===== config.mk =====
export PLATFORM = asap7
export DESIGN_NAME = common_pseudo_lru_tree_binwr_sets
export DESIGN_NICKNAME = d
export VERILOG_FILES = /design/src/rtl/common_pseudo_lru_tree_binwr_sets_pkg.sv /design/src/rtl/common_pseudo_lru_tree_node_path.sv /design/src/rtl/common_pseudo_lru_tree_binwr_sets.sv
export SDC_FILE = /design/constraint.sdc
export NUM_CORES = 1
export LEC_CHECK = 0
export BUFFER_PORTS_ARGS = -buffer_cell BUFx2_ASAP7_75t_R
export CORE_MARGIN = 3
export CORE_UTILIZATION = 35
export CORNER = BC
export DETAILED_ROUTE_END_ITERATION = 6
export HOLD_SLACK_MARGIN = 6.0
export PLACE_DENSITY = 0.65
export SYNTH_ARGS = -nofsm -noshare
export SYNTH_HDL_FRONTEND = slang
export SYNTH_SLANG_ARGS = --single-unit
export TNS_END_PERCENT = 1

===== constraint.sdc =====
# times in ps, capacitances in fF
create_clock -name clk -period 279 [get_ports clk]
set_clock_uncertainty 10 [all_clocks]
set_input_delay 55.8 -clock clk [delete_from_list [all_inputs] [get_ports clk]]
set_output_delay 55.8 -clock clk [all_outputs]
set_load 0.5 [all_outputs]

===== src/rtl/common_pseudo_lru_tree_binwr_sets_pkg.sv =====
// Shared definitions for the multi-set binary-write tree PLRU.
// Default geometry localparams plus the tree helpers. The helpers operate on
// vectors sized for the largest supported tree (MAX_WAY_LOG2 levels). They
// take the real level count as an argument, so one set of functions serves
// every instance geometry. Only the low (ways-1) node bits and the low
// way_log2 result bits are meaningful.
package common_pseudo_lru_tree_binwr_sets_pkg;

  localparam int DEF_SET_COUNT_LOG2 = 2;
  localparam int DEF_WAY_COUNT_LOG2 = 2;
  localparam int WAYS  = 1 << DEF_WAY_COUNT_LOG2;
  localparam int NODES = WAYS - 1;
  localparam int SETS  = 1 << DEF_SET_COUNT_LOG2;

  localparam int MAX_WAY_LOG2 = 5;
  localparam int MAX_WAYS     = 1 << MAX_WAY_LOG2;
  localparam int MAX_NODES    = MAX_WAYS - 1;

  // Point every node on the root-to-leaf path of `way` away from it.
  // The way bits are consumed MSB first: a 0 bit steps left, a 1 bit steps right.
  function automatic logic [MAX_NODES-1:0] plru_touch(
    input logic [MAX_NODES-1:0]    tree,
    input logic [MAX_WAY_LOG2-1:0] way,
    input int                      wlog2
  );
    logic [MAX_NODES-1:0]    t;
    logic [MAX_WAY_LOG2-1:0] w;
    logic [MAX_WAY_LOG2-1:0] node;
    logic                    b;
    t    = tree;
    w    = way << (MAX_WAY_LOG2 - wlog2);
    node = '0;
    b    = 1'b0;
    for (int lvl = 0; lvl < MAX_WAY_LOG2; lvl++) begin
      if (lvl < wlog2) begin
        b       = w[MAX_WAY_LOG2-1];
        t[node] = ~b;
        node    = {node[MAX_WAY_LOG2-2:0], 1'b0} + MAX_WAY_LOG2'(1) + MAX_WAY_LOG2'(b);
        w       = w << 1;
      end
    end
    return t;
  endfunction

  // Follow the node bits from the root down to a leaf.
  function automatic logic [MAX_WAY_LOG2-1:0] plru_victim(
    input logic [MAX_NODES-1:0] tree,
    input int                   wlog2
  );
    logic [MAX_WAY_LOG2-1:0] v;
    logic [MAX_WAY_LOG2-1:0] node;
    logic                    b;
    v    = '0;
    node = '0;
    b    = 1'b0;
    for (int lvl = 0; lvl < MAX_WAY_LOG2; lvl++) begin
      if (lvl < wlog2) begin
        b    = tree[node];
        v    = {v[MAX_WAY_LOG2-2:0], b};
        node = {node[MAX_WAY_LOG2-2:0], 1'b0} + MAX_WAY_LOG2'(1) + MAX_WAY_LOG2'(b);
      end
    end
    return v;
  endfunction

  // Index of the lowest clear bit. Callers pad unused mask bits with ones.
  function automatic logic [MAX_WAY_LOG2-1:0] lowest_zero(input logic [MAX_WAYS-1:0] mask);
    logic [MAX_WAY_LOG2-1:0] idx;
    idx = '0;
    for (int i = MAX_WAYS - 1; i >= 0; i--) begin
      if (!mask[i]) idx = i[MAX_WAY_LOG2-1:0];
    end
    return idx;
  endfunction

endpackage


===== src/rtl/common_pseudo_lru_tree_node_path.sv =====
// Combinational PLRU tree path unit.
//   tree_in  : current (ways-1)-bit heap-ordered tree
//   way      : way to mark MRU
//   tree_out : tree_in with the path of `way` pointed away from it
//   victim   : leaf reached by walking tree_in from the root
module common_pseudo_lru_tree_node_path
  import common_pseudo_lru_tree_binwr_sets_pkg::*;
#(
  parameter int WAY_COUNT_LOG2 = 2
) (
  input  logic [(1<<WAY_COUNT_LOG2)-2:0] tree_in,
  input  logic [WAY_COUNT_LOG2-1:0]      way,
  output logic [(1<<WAY_COUNT_LOG2)-2:0] tree_out,
  output logic [WAY_COUNT_LOG2-1:0]      victim
);

  localparam int TN = (1 << WAY_COUNT_LOG2) - 1;

  logic [MAX_NODES-1:0]    t_ext, t_upd;
  logic [MAX_WAY_LOG2-1:0] v_ext;
  logic                    pad_unused;

  assign t_ext    = MAX_NODES'(tree_in);
  assign t_upd    = plru_touch(t_ext, MAX_WAY_LOG2'(way), WAY_COUNT_LOG2);
  assign v_ext    = plru_victim(t_ext, WAY_COUNT_LOG2);
  assign tree_out = t_upd[TN-1:0];
  assign victim   = v_ext[WAY_COUNT_LOG2-1:0];

  // The padding bits above the real tree never change; fold them away.
  assign pad_unused = ^{t_upd, v_ext};

endmodule


===== src/rtl/common_pseudo_lru_tree_binwr_sets.sv =====
// Multi-set tree pseudo-LRU replacement engine with binary way interface.
//   clk, reset       : clock, synchronous active-high reset
//   wen/wset/waddr   : touch way waddr of set wset (way becomes MRU)
//   qen/qset         : victim query of set qset, answered next cycle
//   qvalid_mask      : per-way valid bits; any invalid way wins the query
//   qalloc           : with qen, mark the returned victim MRU
//   qresp_valid/addr : registered victim response; addr holds when idle
module common_pseudo_lru_tree_binwr_sets
  import common_pseudo_lru_tree_binwr_sets_pkg::*;
#(
  parameter int SET_COUNT_LOG2 = 2,
  parameter int WAY_COUNT_LOG2 = 2
) (
  input  logic                                               clk,
  input  logic                                               reset,
  input  logic                                               wen,
  input  logic [(SET_COUNT_LOG2 > 0 ? SET_COUNT_LOG2 : 1)-1:0] wset,
  input  logic [WAY_COUNT_LOG2-1:0]                          waddr,
  input  logic                                               qen,
  input  logic [(SET_COUNT_LOG2 > 0 ? SET_COUNT_LOG2 : 1)-1:0] qset,
  input  logic [(1<<WAY_COUNT_LOG2)-1:0]                     qvalid_mask,
  input  logic                                               qalloc,
  output logic                                               qresp_valid,
  output logic [WAY_COUNT_LOG2-1:0]                          qresp_addr
);

  localparam int TW = 1 << WAY_COUNT_LOG2;
  localparam int TN = TW - 1;
  localparam int TS = 1 << SET_COUNT_LOG2;

  logic [TN-1:0] tree_q [TS];

  logic [TN-1:0]             q_tree, w_tree, w_next, a_base, a_next;
  logic [TN-1:0]             vict_tree_unused;
  logic [WAY_COUNT_LOG2-1:0] walk_victim, victim;
  logic [WAY_COUNT_LOG2-1:0] touch_vict_unused, alloc_vict_unused;
  logic [MAX_WAY_LOG2-1:0]   lz_ext;
  logic                      lz_unused;

  assign q_tree = tree_q[qset];
  assign w_tree = tree_q[wset];

  // Victim walk on the queried set; the update output is not needed here.
  common_pseudo_lru_tree_node_path #(.WAY_COUNT_LOG2(WAY_COUNT_LOG2)) u_vict (
    .tree_in (q_tree),
    .way     ('0),
    .tree_out(vict_tree_unused),
    .victim  (walk_victim)
  );

  // Ways beyond TW are padded as valid so they can never be picked.
  assign lz_ext    = lowest_zero(~MAX_WAYS'(~qvalid_mask));
  assign lz_unused = ^lz_ext;
  assign victim    = (&qvalid_mask) ? walk_victim : lz_ext[WAY_COUNT_LOG2-1:0];

  common_pseudo_lru_tree_node_path #(.WAY_COUNT_LOG2(WAY_COUNT_LOG2)) u_touch (
    .tree_in (w_tree),
    .way     (waddr),
    .tree_out(w_next),
    .victim  (touch_vict_unused)
  );

  // An alloc on the set being touched builds on the touched tree so the
  // alloc wins any shared path nodes.
  assign a_base = (wen && (wset == qset)) ? w_next : q_tree;

  common_pseudo_lru_tree_node_path #(.WAY_COUNT_LOG2(WAY_COUNT_LOG2)) u_alloc (
    .tree_in (a_base),
    .way     (victim),
    .tree_out(a_next),
    .victim  (alloc_vict_unused)
  );

  always_ff @(posedge clk) begin
    if (reset) begin
      for (int s = 0; s < TS; s++) tree_q[s] <= '0;
      qresp_valid <= 1'b0;
      qresp_addr  <= '0;
    end else begin
      if (wen) tree_q[wset] <= w_next;
      // Later assignment wins when both hit the same set; a_next already
      // contains the touch in that case.
      if (qen && qalloc) tree_q[qset] <= a_next;
      qresp_valid <= qen;
      if (qen) qresp_addr <= victim;
    end
  end

endmodule


[After elaboration in Yosys (flattened, before gate mapping)]
Memory sizes are Yosys's and may differ from the RTL's.
Index checks and enable logic that the tools add are counted.
Cells by class
  reduce and logical (&&, ||, !) cells: 7
  $add $sub $neg: 3
  equal/unequal tests: 1
  bitwise logic cells: 6
  multiplexer cells: 56
  order comparisons: 5
Operators with widths (count)
  $mux W2: 35
  $bwmux W31: 2
  $not A32 Y32: 1
  $not A4 Y32: 1
  $lt A5 B6 Y1 const B: 3
  $mux W1: 13
  $demux W1 S5: 2
  $ge A5 B1 Y1 const B: 2
  $mux W3: 3
  $add A1 B1 Y2 const A: 3
  $reduce_or A3 Y1: 2
  $bmux W1 S5: 1
  $logic_and A1 B1 Y1: 4
  $not A1 Y1: 4
  $reduce_and A4 Y1: 1
  $eq A2 B2 Y1: 1
Storage, ports and cells
  output and inout bits: 3
  memory bits (writable): 12
  input bits: 15
  register bits after elaboration: 3
  memories: 1
  word-level logic and storage cells: 81
Memories
  tree_q: depth 4, bits a word 3, read ports 2, clocked after Yosys merged registers in 0, write ports 4, RTL line common_pseudo_lru_tree_binwr_sets.sv:31  | logic [TN-1:0] tree_q [TS];

[Depth between registers and ports, before layout]
Gate-level depths: netlist of the first run.
  word-level depth: 42
  gate-level depth with buffers: 8
  mapped depth without buffers: 6

[Cells and area by module]
From an unflattened synthesis of the first run, not the netlist that was laid out.
Second synthesis, totals
  cells, all modules: 190
  area total of the unflattened synthesis: 20.077 µm²
By module, submodules not included
  common_pseudo_lru_tree_binwr_sets: sequential area each 4.374 µm², area each 17.686 µm², cells each 161, times used 1
  common_pseudo_lru_tree_node_path (u_alloc ...): sequential area each 0.000 µm², area each 0.787 µm², cells each 10, times used 2
  common_pseudo_lru_tree_node_path (u_vict): sequential area each 0.000 µm², area each 0.816 µm², cells each 9, times used 1

[Least setup slack after synthesis of the first run]
No wires, ideal clock.
  path type: input port to flip-flop
  from: input port qset[0] (netlist bit)
  to: memory tree_q[2][1] (netlist bit)
  stages on the path: 7
  library setup time: 15.3 ps
  buffers on the path: 2
  data arrival time: 194.0 ps
  setup slack: 59.7 ps
  required time: 253.7 ps
  cell sequence: BUFx6f -> BUFx12f -> OA211x2 -> OR4x1 -> AO32x1 -> OA22x2 -> AOI21x1
RTL lines
  start: declaration: RTL line common_pseudo_lru_tree_binwr_sets.sv:20  | input logic [(SET_COUNT_LOG2 > 0 ? SET_COUNT_LOG2 : 1)-1:0] qset,
  end: declaration: RTL line common_pseudo_lru_tree_binwr_sets.sv:31

==> results of run 1 <==
cell families after synthesis:
| family | Yosys count | share of synthesized area [%] |
|---|---|---|
| and+or+nand+nor | 65 | 30.1 |
| AOI/OAI and AO/OA | 48 | 33.8 |
| buffers and inverters | 32 | 11.3 |
| DFF | 15 | 23.1 |
| xor gates and xnor gates | 2 | 1.69 |
worst paths after layout:
path	start	end	slack [ps]	depth (start not counted)
max	qset[0]	tree_q[3][2]$_DFFE_PP_	67	7
max reg2reg	tree_q[3][1]$_DFFE_PP_	tree_q[2][1]$_DFFE_PP_	80	6
min	tree_q[3][0]$_DFFE_PP_	tree_q[3][0]$_DFFE_PP_	27	1
min reg2reg	tree_q[3][0]$_DFFE_PP_	tree_q[3][0]$_DFFE_PP_	27	1
sequential cells by signal, indices dropped and copies added, names as in the netlist:
register and cells:
qresp_valid 1, qresp_addr 2, tree_q 12
cell usage after synthesis, drive strengths merged, types with 2 or more instances:
cell    number  share of area [%]
OAI21        2                1.2
BUF          8                5.3
INV         24                6.0
AO211        4                4.9
NAND2       13                6.0
XOR2         2                1.7
AO221        5                3.8
OA21         5                2.7
AND3        15                6.9
NOR2         5                2.3
DFFHQN      15                 23
AOI211       2                1.8
OR3         15                6.9
AOI21        7                4.3
OA211       14                8.6
AO21         3                1.4
OR2          2               0.92
AND2        14                6.5
worst register-to-register path, stage delays in order (launching register included):
cell and delay, ps:
DFFHQNx1 50, NAND2x1 9, OA211x2 28, OR4x1 29, AO32x1 28, OA22x2 27, AOI21x1 11
through the flow:
stage	setup WS, ps	hold WS (ps)	util (%)
2_1_floorplan	59.7	24.7	-
3_3_place_gp	29.2	26.6	40.5
3_5_place_dp	27.6	26.1	40.5
4_1_cts	69.5	26.4	41.3
5_1_grt	64.6	26.4	41.3
6_report	67.0	26.5	41.3
final cells by class:
| class | instances | area (um^2) | share of cell area (%) |
|---|---|---|---|
| tap | 52 | 1.52 | 7.17 |
| inverter | 24 | 1.14 | 5.38 |
| multi-input combinational | 115 | 12.4 | 58.8 |
| timing repair buffer | 17 | 1.24 | 5.86 |
| clock buffer | 4 | 0.452 | 2.14 |
| sequential | 15 | 4.37 | 20.7 |
power breakdown:
group | switching [W] | internal (W) | total, W
clock network | 0.0000288 | 0.0000386 | 0.0000674
registers | 0.00000415 | 0.0000874 | 0.0000916
logic | 0.0000349 | 0.0000315 | 0.0000665
per-layer routing:
metal / part of all wire, % / wire (um) / vias up
M1: - / - / 598
M2: 36 / 157 / 790
M3: 46 / 200 / 100
M4: 9.6 / 42 / 22
M5: 8.2 / 36 / 0
M6: 0 / 0 / 0
M7: 0 / 0 / -
==> metrics.md, run 1 <==
| Metric | Value |
|---|---|
| Nets | `191` |
| Commonest non-fill, non-tap cells in the layout | `21 x INVx1, 20 x BUFx2, 15 x AND3x1, 15 x OR3x1, 15 x DFFHQNx1` |
| Setup TNS | `0 ps` |
| DR pass1 iterations | `3` |
| CP Buf/Inv Count | `1` |
| Latest clock arrival within the worst-skew pair | `~33 ps` |
| CP max-delay cell | `OA31x2` |
| Peak VDD IR | `1.81 mV` |
| Primary FF master, synth | `DFFHQNx1` |
| RSZ-0062 raised after global routing | `no` |
| Placed Cells incl. Taps | `approximately 220` |
| Max incr delay on CP | `40 ps` |
| Crit Path Max Fanout | `16` |
| Die Ht | `approximately 13 um` |
| Critical-path cell list | `BUFx2, AND2x2, AOI211x1, OA31x2, AO211x2, AND2x2, AO221x1` |
| All-Layer GR Usage | `2.97%` |
| Yosys warns | `1` |
| Worst-margin pin slew | `slightly above 50 ps` |
| Post-Syn Area | `19.0 um^2` |
| Sequential fraction of the synthesis area | `23.1%` |
| CTS tree | `done` |
| Diode count | `0` |
| Root buffer cell | `BUFx2` |
| Post-DP HPWL | `362 um` |
| Leakage power total | `12.6 nW` |
| GR Util M4 | `1.04%` |
| Cell Rows | `26` |
| Cells after Synth | `162` |
| Crit-path most repeated cell | `AND2x2` |
| Placed cell area | `20.7 um^2` |
| Tcrit/Tclk final | `76.0%` |
| Most common cell after layout, fill and taps aside | `INVx1` |
| Worst setup SP type | `input pin` |
| Gr ovfl total | `0` |
| Fmax | `4720 MHz` |
| Avg WL per Cell | `approximately 1.9 um` |
| Clock transition at path regs | `21 ps` |
| Run status | `complete, no violations` |
| WP data required | `around 290 ps` |
| Port Buffers | `17` |
| CP arrival | `228 ps` |
| H-tree depth | `1` |
| Critical path type | `in2reg` |
| IO Count | `18` |
| First-pass GRT wire length | `about 680 um` |
| Power Total | `0.000225 W` |
| MaxCap Viol Count | `0` |
| Layout area overhead | `11.6%` |
| Most crowded layer after global routing | `M2` |
| Drt via density | `~6.7` |
| Post-CTS Hold Buffers | `0` |
| Via count | `~1500` |
| Placer Congestion | `0.487` |
| Max-slew headroom | `between 80% and 90%` |
| Final WL | `437 um` |
| CTS buffer count | `3` |
| Clock buffer depth | `2` |
| Drt drc | `0` |
| Final hold vios | `0` |
| M2 Use GR | `6.12%` |
| Die area | `178 um^2` |
| CORE AREA | `between 50 and 60 um^2` |
| Vias in the first global route | `around 1400` |
| Top Family by Delay on Critical Path | `compound AO/OA/AOI/OAI gates` |
| Post_cts resized | `0` |
| Count of final max-slew check failures | `0` |
| Die W | `13.4 um` |
| #FFs+latches synth | `15` |
| Initial core utilization | `37.0%` |
| Crit. End Element | `register` |
| Cell variety after synth | `29` |
| Fill cells | `266` |
| Non-filler cells, final | `227` |
| Kind of path behind the tightest hold check | `reg2reg` |
| Initial DRC Count | `69` |
| Pin count of the biggest net entering global routing | `17` |
| Share of layout cells above drive strength 1 | `38.9%` |
| Post-route ant nets | `0` |
| M3 Use GR | `about 5.5%` |
| Final Critical Period | `212 ps` |
| Final Setup Violations | `0` |
| Synthesized Nets | `around 180` |
| Total setup buffers inserted after CTS | `0` |
| CTS sink count | `15` |
| Pwr/cell area | `10700 nW/um^2` |
| Fin area | `~21 um^2` |
| Asr flop ratio synth | `0%` |
| Avg Inst Size Synth | `about 0.12 um^2` |
Power figures use the tool's default switching activity.
==> run 2: changes to the inputs <==
--- a/config.mk
+++ b/config.mk
@@ -5,6 +5,7 @@
 export SDC_FILE = /design/constraint.sdc
 export NUM_CORES = 1
 export LEC_CHECK = 0
+export ABC_AREA = 1
 export BUFFER_PORTS_ARGS = -buffer_cell BUFx2_ASAP7_75t_R
 export CORE_MARGIN = 3
 export CORE_UTILIZATION = 35
==> constraint.sdc (replaced) <==
# times in ps, capacitances in fF
create_clock -name clk -period 200 [get_ports clk]
set_clock_uncertainty 10 [all_clocks]
set_input_delay 40 -clock clk [delete_from_list [all_inputs] [get_ports clk]]
set_output_delay 40 -clock clk [all_outputs]
set_load 0.5 [all_outputs]
==> metrics.md, run 2 <==
| Metric | Value |
|---|---|
| Largest register FFs | `12 (unchanged)` |
| Net switching power | `0.000116 W (+70%)` |
| Initial core utilization | `36.3% (-0.69 points)` |
| #FFs+latches synth | `15 (unchanged)` |
| Fill cells | `311 (+17%)` |
| Top reg by flops | `tree_q` |
| IO Count | `18 (unchanged)` |
| Cell taking the most area after synthesis | `DFFHQNx1` |
| Initial DRC Count | `32 (-54%)` |
| CTS sink count | `15 (unchanged)` |
| Cell-internal power | `0.000258 W (+64%)` |
| Nets | `245 (+28%)` |
| Worst hold stages | `2 (+1)` |
| R2r setup slk | `8 ps (-72 ps)` |
| WL M2 | `195 um (+24%)` |
| Peak VDD IR | `3.71 mV (+110%)` |
| CORE AREA | `54.7 um^2 (+6.9%)` |
| First-pass GRT wire length | `709 um (+4.1%)` |
| Port Buffers | `17 (unchanged)` |
| MaxCap Viol Count | `0 (unchanged)` |
| Yosys warns | `1 (unchanged)` |
| Die W | `13.5 um (+1.3%)` |
| Cell Rows | `27 (+3.8%)` |
| Synth cell count leaders | `32 x INVx1, 28 x NOR2x1, 25 x OAI21x1` |
| Pwr/cell area | `14400 nW/um^2 (+36%)` |
| Reg2Reg Depth | `11 (+5)` |
| Synthesized Nets | `199 (+12%)` |
| H-tree depth | `1 (unchanged)` |
| Worst-margin pin slew | `40.6 ps (-9.70 ps)` |
| Fin area | `25.9 um^2 (+22%)` |
| Sequential power share | `34.0% (-6.6 points)` |
| Final Setup Violations | `0 (unchanged)` |
| Asr flop ratio synth | `0% (unchanged)` |
| Comb pwr share | `30.6% (+1.1 points)` |
| Post_cts resized | `0 (unchanged)` |
| Reg2Reg Launch Point | `tree_q[2][0]$_DFFE_PP_` |
| Most frequent cell after synthesis | `INVx1` |
| R2R Path End | `tree_q[0][1]$_DFFE_PP_` |
| Post-CTS Hold Buffers | `0 (unchanged)` |
| Sink of the worst hold path | `qresp_valid$_SDFF_PP0_` |
| Most common cell after layout, fill and taps aside | `INVx1` |
| Cells after Synth | `184 (+14%)` |
| CTS buffer count | `3 (unchanged)` |
| Placed cell area | `25.0 um^2 (+21%)` |
| Die Ht | `13.5 um (+1.3%)` |
| Synth area leaders | `DFFHQNx1 22%, OAI21x1 15%, NOR2x1 12%, AOI21x1 8.2%, INVx1 7.0%` |
| Sw Share | `30.9% (+0.79 points)` |
| Pin count of the biggest net entering global routing | `11 (-6)` |
| DR pass1 iterations | `2 (-1)` |
| M3 wire length | `198 um (-1.0%)` |
| Leakage power total | `16.8 nW (+33%)` |
| Crit Path Max Fanout | `3 (-13)` |
| Latest clock arrival within the worst-skew pair | `35 ps (+2 ps)` |
| Clock Power Share | `35.4% (+5.5 points)` |
| Crit. End Element | `register` |
| Worst setup SP type | `register` |
| All-Layer GR Usage | `3.06% (+0.094 points)` |
| Diode count | `0 (unchanged)` |
| Placer Congestion | `0.538 (+10%)` |
| Post-Syn Area | `19.9 um^2 (+4.9%)` |
| Drt drc | `0 (unchanged)` |
| Vias in the first global route | `1518 (+7.3%)` |
| Final Critical Period | `192 ps` |
| Root buffer cell | `BUFx2` |
| Via count | `1638 (+8.5%)` |
| Total setup buffers inserted after CTS | `0 (unchanged)` |
| CTS tree | `done` |
| Tcrit/Tclk final | `a little over nine tenths` |
| Die area | `183 um^2 (+2.7%)` |
| CP arrival | `209 ps (-19 ps)` |
| Final hold vios | `0 (unchanged)` |
| Top flop regs | `tree_q: 12 flops, qresp_addr: 2 flops, qresp_valid: 1 flops` |
| HP Start | `reset` |
| Critical path type | `reg2reg` |
| Run status | `complete, no violations` |
| Worst hold margin | `16.8 ps (-9.70 ps)` |
| Final WL | `457 um (+4.6%)` |
| Avg Inst Size Synth | `0.108 um^2 (-7.6%)` |
| RSZ-0062 raised after global routing | `no` |
| Primary FF master, synth | `DFFHQNx1` |
| Cell variety after synth | `24 (-17%)` |
| Max-slew headroom | `87.3% (+3.0 points)` |
| Commonest non-fill, non-tap cells in the layout | `30 x INVx1, 28 x NOR2x1, 25 x OAI21x1, 25 x BUFx3, 20 x BUFx2` |
| Gr ovfl total | `0 (unchanged)` |
| Kind of path behind the tightest hold check | `in2reg` |
| Layout area overhead | `30.1%` |
| Share of layout cells above drive strength 1 | `34.5% (-4.4 points)` |
| Avg WL per Cell | `1.61 um (-16%)` |
| Clock transition at path regs | `24 ps (+3 ps)` |
| Post-DP HPWL | `400 um (+10%)` |
| Post-route ant nets | `0 (unchanged)` |
| WP data required | `217 ps (-78 ps)` |
| Fmax | `5210 MHz` |
| Sequential fraction of the synthesis area | `22.0% (-1.1 points)` |
| Clock buffer depth | `2 (unchanged)` |
| Synth top area share | `22.0% (-1.1 points)` |
| Drt via density | `5.79 (-13%)` |
| Count of final max-slew check failures | `0 (unchanged)` |
| M4 WL post-DR | `47 um (+12%)` |
run 2: cell types whose count changed after synthesis, sizes merged, moves of 4 or more:
cell,previous run,this run
NOR2,5,29
OAI21,2,25
OR3,15,0
OA211,14,0
INV,24,34
AND3,15,7
AOI21,7,14
AND2,14,10
AO211,4,0
run 2: final cells by class:
cell class / count / area, um^2 / share of cell area (%)
clock buffer: 4 / 0.656 / 2.54
inverter: 34 / 1.60 / 6.20
multi-input combinational: 130 / 13.7 / 52.8
sequential: 15 / 4.37 / 16.9
tap: 54 / 1.57 / 6.08
timing repair buffer: 46 / 4.01 / 15.5
run 2: kinds of logic (layout without fill, tap and decap cells):
kind of cell / count (synthesis) / in the layout / synth area share (%)
xor+xnor: 2 / 2 / 1.61
compound gates: 54 / 54 / 31.7
flops: 15 / 15 / 22.0
buf+inv: 39 / 84 / 10.3
simple gates: 74 / 74 / 34.5
run 2: worst max-delay path by stage:
stage,depth (start not counted),from,slack (ps),to
2_1_floorplan,10,qset[0],-1,tree_q[1][2]$_DFFE_PP_
3_3_place_gp,9,qset[0],-24,tree_q[1][2]$_DFFE_PP_
3_5_place_dp,9,qset[0],-23,tree_q[1][2]$_DFFE_PP_
4_1_cts,9,tree_q[2][0]$_DFFE_PP_,7,tree_q[0][0]$_DFFE_PP_
5_1_grt,11,tree_q[2][0]$_DFFE_PP_,0.9,tree_q[1][1]$_DFFE_PP_
6_report,11,tree_q[2][0]$_DFFE_PP_,8,tree_q[0][1]$_DFFE_PP_
run 2: per-stage QoR:
step | utilization, % | total power [W] | setup WS (ps) | std cells | TNS [ps]
floorplan | - | 0.000214 | -1.16 | 184 | -3.49
global placement | 45.6 | 0.000244 | -23.6 | 276 | -200
detailed placement | 45.6 | 0.000244 | -23.5 | 276 | -209
CTS | 46.8 | 0.000372 | 6.65 | 280 | 0
global route | 47.3 | 0.000384 | 0.869 | 283 | 0
finish | 47.3 | 0.000374 | 8.13 | 283 | 0
run 2: worst max-delay path, stage by stage (launching register included):
cell and delay (ps):
DFFHQNx1 49, NOR2x2 12, INVx2 6, AOI21x1 9
NOR2x1 12, BUFx3 16, OAI21x1 9, OAI21x1 13
BUFx6f 17, NAND2x2 8, NAND2x1 11, OAI21x1 10
run 2: per-layer routing:
| layer | global-route usage [%] | vias to the layer above | part of all wire (%) |
|---|---|---|---|
| M3 | 5.34 | 67 | 43 |
| M1 | - | 685 | - |
| M5 | 0.911 | 0 | 3.3 |
| M6 | 0 | 0 | 0 |
| M2 | 7.12 | 872 | 43 |
| M7 | 0 | - | 0 |
| M4 | 1.57 | 14 | 10 |
run 2: power groups by stage:
| stage | Combinational (W) | Sequential, W | Clock (W) |
|---|---|---|---|
| CTS | 0.000113 | 0.000127 | 0.000132 |
| global route | 0.000119 | 0.000128 | 0.000137 |
| global placement | 0.000112 | 0.000132 | 0 |
| floorplan | 0.0000834 | 0.000130 | 0 |
| detailed placement | 0.000112 | 0.000132 | 0 |
| finish | 0.000114 | 0.000127 | 0.000132 |
==> run 3: changes to the inputs <==
--- a/config.mk
+++ b/config.mk
@@ -15,5 +15,7 @@
 export PLACE_DENSITY = 0.65
 export SYNTH_ARGS = -nofsm -noshare
 export SYNTH_HDL_FRONTEND = slang
+export SYNTH_HIERARCHICAL = 1
+export SYNTH_MINIMUM_KEEP_SIZE = 0
 export SYNTH_SLANG_ARGS = --single-unit
 export TNS_END_PERCENT = 1
==> metrics.md, run 3 <==
| Metric | Value |
|---|---|
| Run status | `complete, but fails checks` |
| Failing checks | `setup timing` |
| Max incr delay on CP | `42 ps (-7 ps)` |
| Root buffer cell | `BUFx2` |
| Sequential cell area | `4.37 um^2 (unchanged)` |
| Initial DRC Count | `31 (-3.1%)` |
| Drt drc | `0 (unchanged)` |
| MaxCap Viol Count | `0 (unchanged)` |
| Placed Cells incl. Taps | `308 (+12%)` |
| Fmax | `4710 MHz (-9.6%)` |
| Layout area overhead | `29.2%` |
| WP data required | `225 ps (+9 ps)` |
| Crit-path most repeated cell | `NAND2x1` |
| DR pass1 iterations | `4 (+2)` |
| Port Buffers | `17 (unchanged)` |
| Fill cells | `350 (+13%)` |
| CP Buf/Inv Count | `2 (-1)` |
| Avg WL per Cell | `1.51 um (-6.4%)` |
| Most common cell after layout, fill and taps aside | `BUFx3` |
| Top flop regs | `tree_q: 12 flops, qresp_addr: 2 flops, qresp_valid: 1 flops` |
| Post-Syn Area | `23.4 um^2 (+18%)` |
| Final Setup Violations | `9 (+9)` |
| Avg Inst Size Synth | `0.116 um^2 (+7.2%)` |
| Top reg by flops | `tree_q` |
| CORE AREA | `63.4 um^2 (+16%)` |
| Placed cell area | `29.5 um^2 (+18%)` |
| Worst setup slack after layout | `-12.2 ps (-20.4 ps)` |
| All-Layer GR Usage | `3.03% (-0.026 points)` |
| Placer Congestion | `0.527 (-2.0%)` |
| Reg2Reg Launch Point | `tree_q[2][1]$_DFFE_PP_` |
| Tcrit/Tclk final | `106% (+10 points)` |
| Start point of the critical path | `tree_q[2][1]$_DFFE_PP_` |
| Pre-CTS setup slack | `-69.5 ps (-46.1 ps)` |
| Reg2Reg Depth | `13 (+2)` |
| Pin count of the biggest net entering global routing | `10 (-1)` |
| Vias in the first global route | `1640 (+8.0%)` |
| Multi-input logic area | `16.3 um^2 (+20%)` |
| Final Critical Period | `212 ps (+20.4 ps)` |
| IO Count | `18 (unchanged)` |
| Crit Path Max Fanout | `3 (unchanged)` |
| Critical-path cell list | `INVx2, AO22x2, AO21x1, NAND2x1, OAI21x1, NAND2x1, NAND2x1, NAND2x1, OAI21x1, INVx2, NOR3x1, AOI21x1, NAND2x2` |
| Drt via density | `5.19 (-10%)` |
| Kind of path behind the tightest hold check | `in2reg` |
| Nets | `271 (+11%)` |
| Initial core utilization | `36.9% (+0.55 points)` |
| Yosys warns | `35 (+34)` |
| Clock transition at path regs | `24 ps (about the same)` |
| Diode count | `0 (unchanged)` |
| Fin area | `30.2 um^2 (+17%)` |
| CP max-delay cell | `DFFHQNx1` |
| First-pass GRT wire length | `766 um (+8.0%)` |
| Latest clock arrival within the worst-skew pair | `34 ps (about the same)` |
| Share of layout cells above drive strength 1 | `43.5% (+9.0 points)` |
| Count of final max-slew check failures | `0 (unchanged)` |
| RSZ-0062 raised after global routing | `yes` |
| Largest register FFs | `12 (unchanged)` |
| Crit. End Element | `register` |
| Final WL | `473 um (+3.5%)` |
| Die Ht | `14.2 um (+4.7%)` |
| Cell Rows | `29 (+7.4%)` |
| Gr ovfl total | `0 (unchanged)` |
| Post-route ant nets | `0 (unchanged)` |
| Die W | `14.2 um (+4.7%)` |
| Commonest non-fill, non-tap cells in the layout | `39 x BUFx3, 29 x NAND2x1, 27 x INVx1` |
| Top Family by Delay on Critical Path | `compound AO/OA/AOI/OAI gates` |
| CTS buffer count | `3 (unchanged)` |
| CTS tree | `done` |
| Via count | `1624 (-0.85%)` |
| H-tree depth | `1 (unchanged)` |
| Leakage power total | `19.1 nW (+14%)` |
| Worst hold stages | `3 (+1)` |
| Post-DP HPWL | `425 um (+6.3%)` |
| Die area | `201 um^2 (+9.7%)` |
| CP arrival | `237 ps (+29 ps)` |
| Critical path type | `reg2reg` |
| Max-slew headroom | `79.1% (-8.2 points)` |
| Clock buffer depth | `2 (unchanged)` |
| Worst-margin pin slew | `66.8 ps (+26.2 ps)` |
| Non-filler cells, final | `313 (+11%)` |
| Final hold vios | `0 (unchanged)` |
| HP Start | `qen` |
| CP Depth | `13 (+2)` |
| Peak VDD IR | `3.34 mV (-9.9%)` |
| CTS sink count | `15 (unchanged)` |
| Cells after Synth | `202 (+9.8%)` |
| Post-CTS Hold Buffers | `0 (unchanged)` |
| Pwr/cell area | `11900 nW/um^2 (-18%)` |
| Worst setup SP type | `register` |
run 3: final cells by class:
cell class,instances,share of cell area [%]
clock buffers,4,1.49
multi-input cells,138,54.1
inverters,42,8.63
flip-flops and latches,15,14.5
repair buffers,56,15.8
well taps,58,5.59
run 3: final timing paths:
path | end | slack (ps)
setup reg to reg | tree_q[0][1]$_DFFE_PP_ | -12
hold reg to reg | tree_q[1][0]$_DFFE_PP_ | 41
hold / removal | qresp_valid$_SDFF_PP0_ | 17
setup / recovery | tree_q[0][1]$_DFFE_PP_ | -12
run 3: metrics by stage:
step	setup TNS (ps)	total power [W]	util [%]	hold WS, ps
3_3_place_gp	-749	0.000266	46.5	39.6
6_report	-79.2	0.000359	47.7	16.7
2_1_floorplan	-340	0.000225	-	33.0
3_5_place_dp	-769	0.000266	46.5	40.7
5_1_grt	-171	0.000371	47.7	15.5
4_1_cts	-94.2	0.000362	47.7	15.1
run 3: timing repair:
action	CTS	global route
pin swaps	16	2
resized for setup	11	0
endpoints found under the hold margin	0	0
setup buffers	1	0
setup endpoints to repair	11	11
run 3: worst register-to-register path, stage delays in order, from the launching register on:
cell and delay (ps):
DFFHQNx1 42, INVx2 11, AO22x2 21, AO21x1 17, NAND2x1 10, OAI21x1 13
NAND2x1 12, NAND2x1 8, NAND2x1 10, OAI21x1 12, INVx2 14, NOR3x1 13
AOI21x1 16, NAND2x2 7
run 3: report_power, final:
group	switching [W]	internal, W
registers	0.00000330	0.000122
clock network	0.0000419	0.0000539
logic	0.0000795	0.0000593
total	0.000125	0.000235
run 3: metal layers:
metal	track usage [%]	wire length, um
M2	6.23	186
M3	5.68	212
M4	1.62	49
M5	1.28	25
M6	0	0
M7	0	0
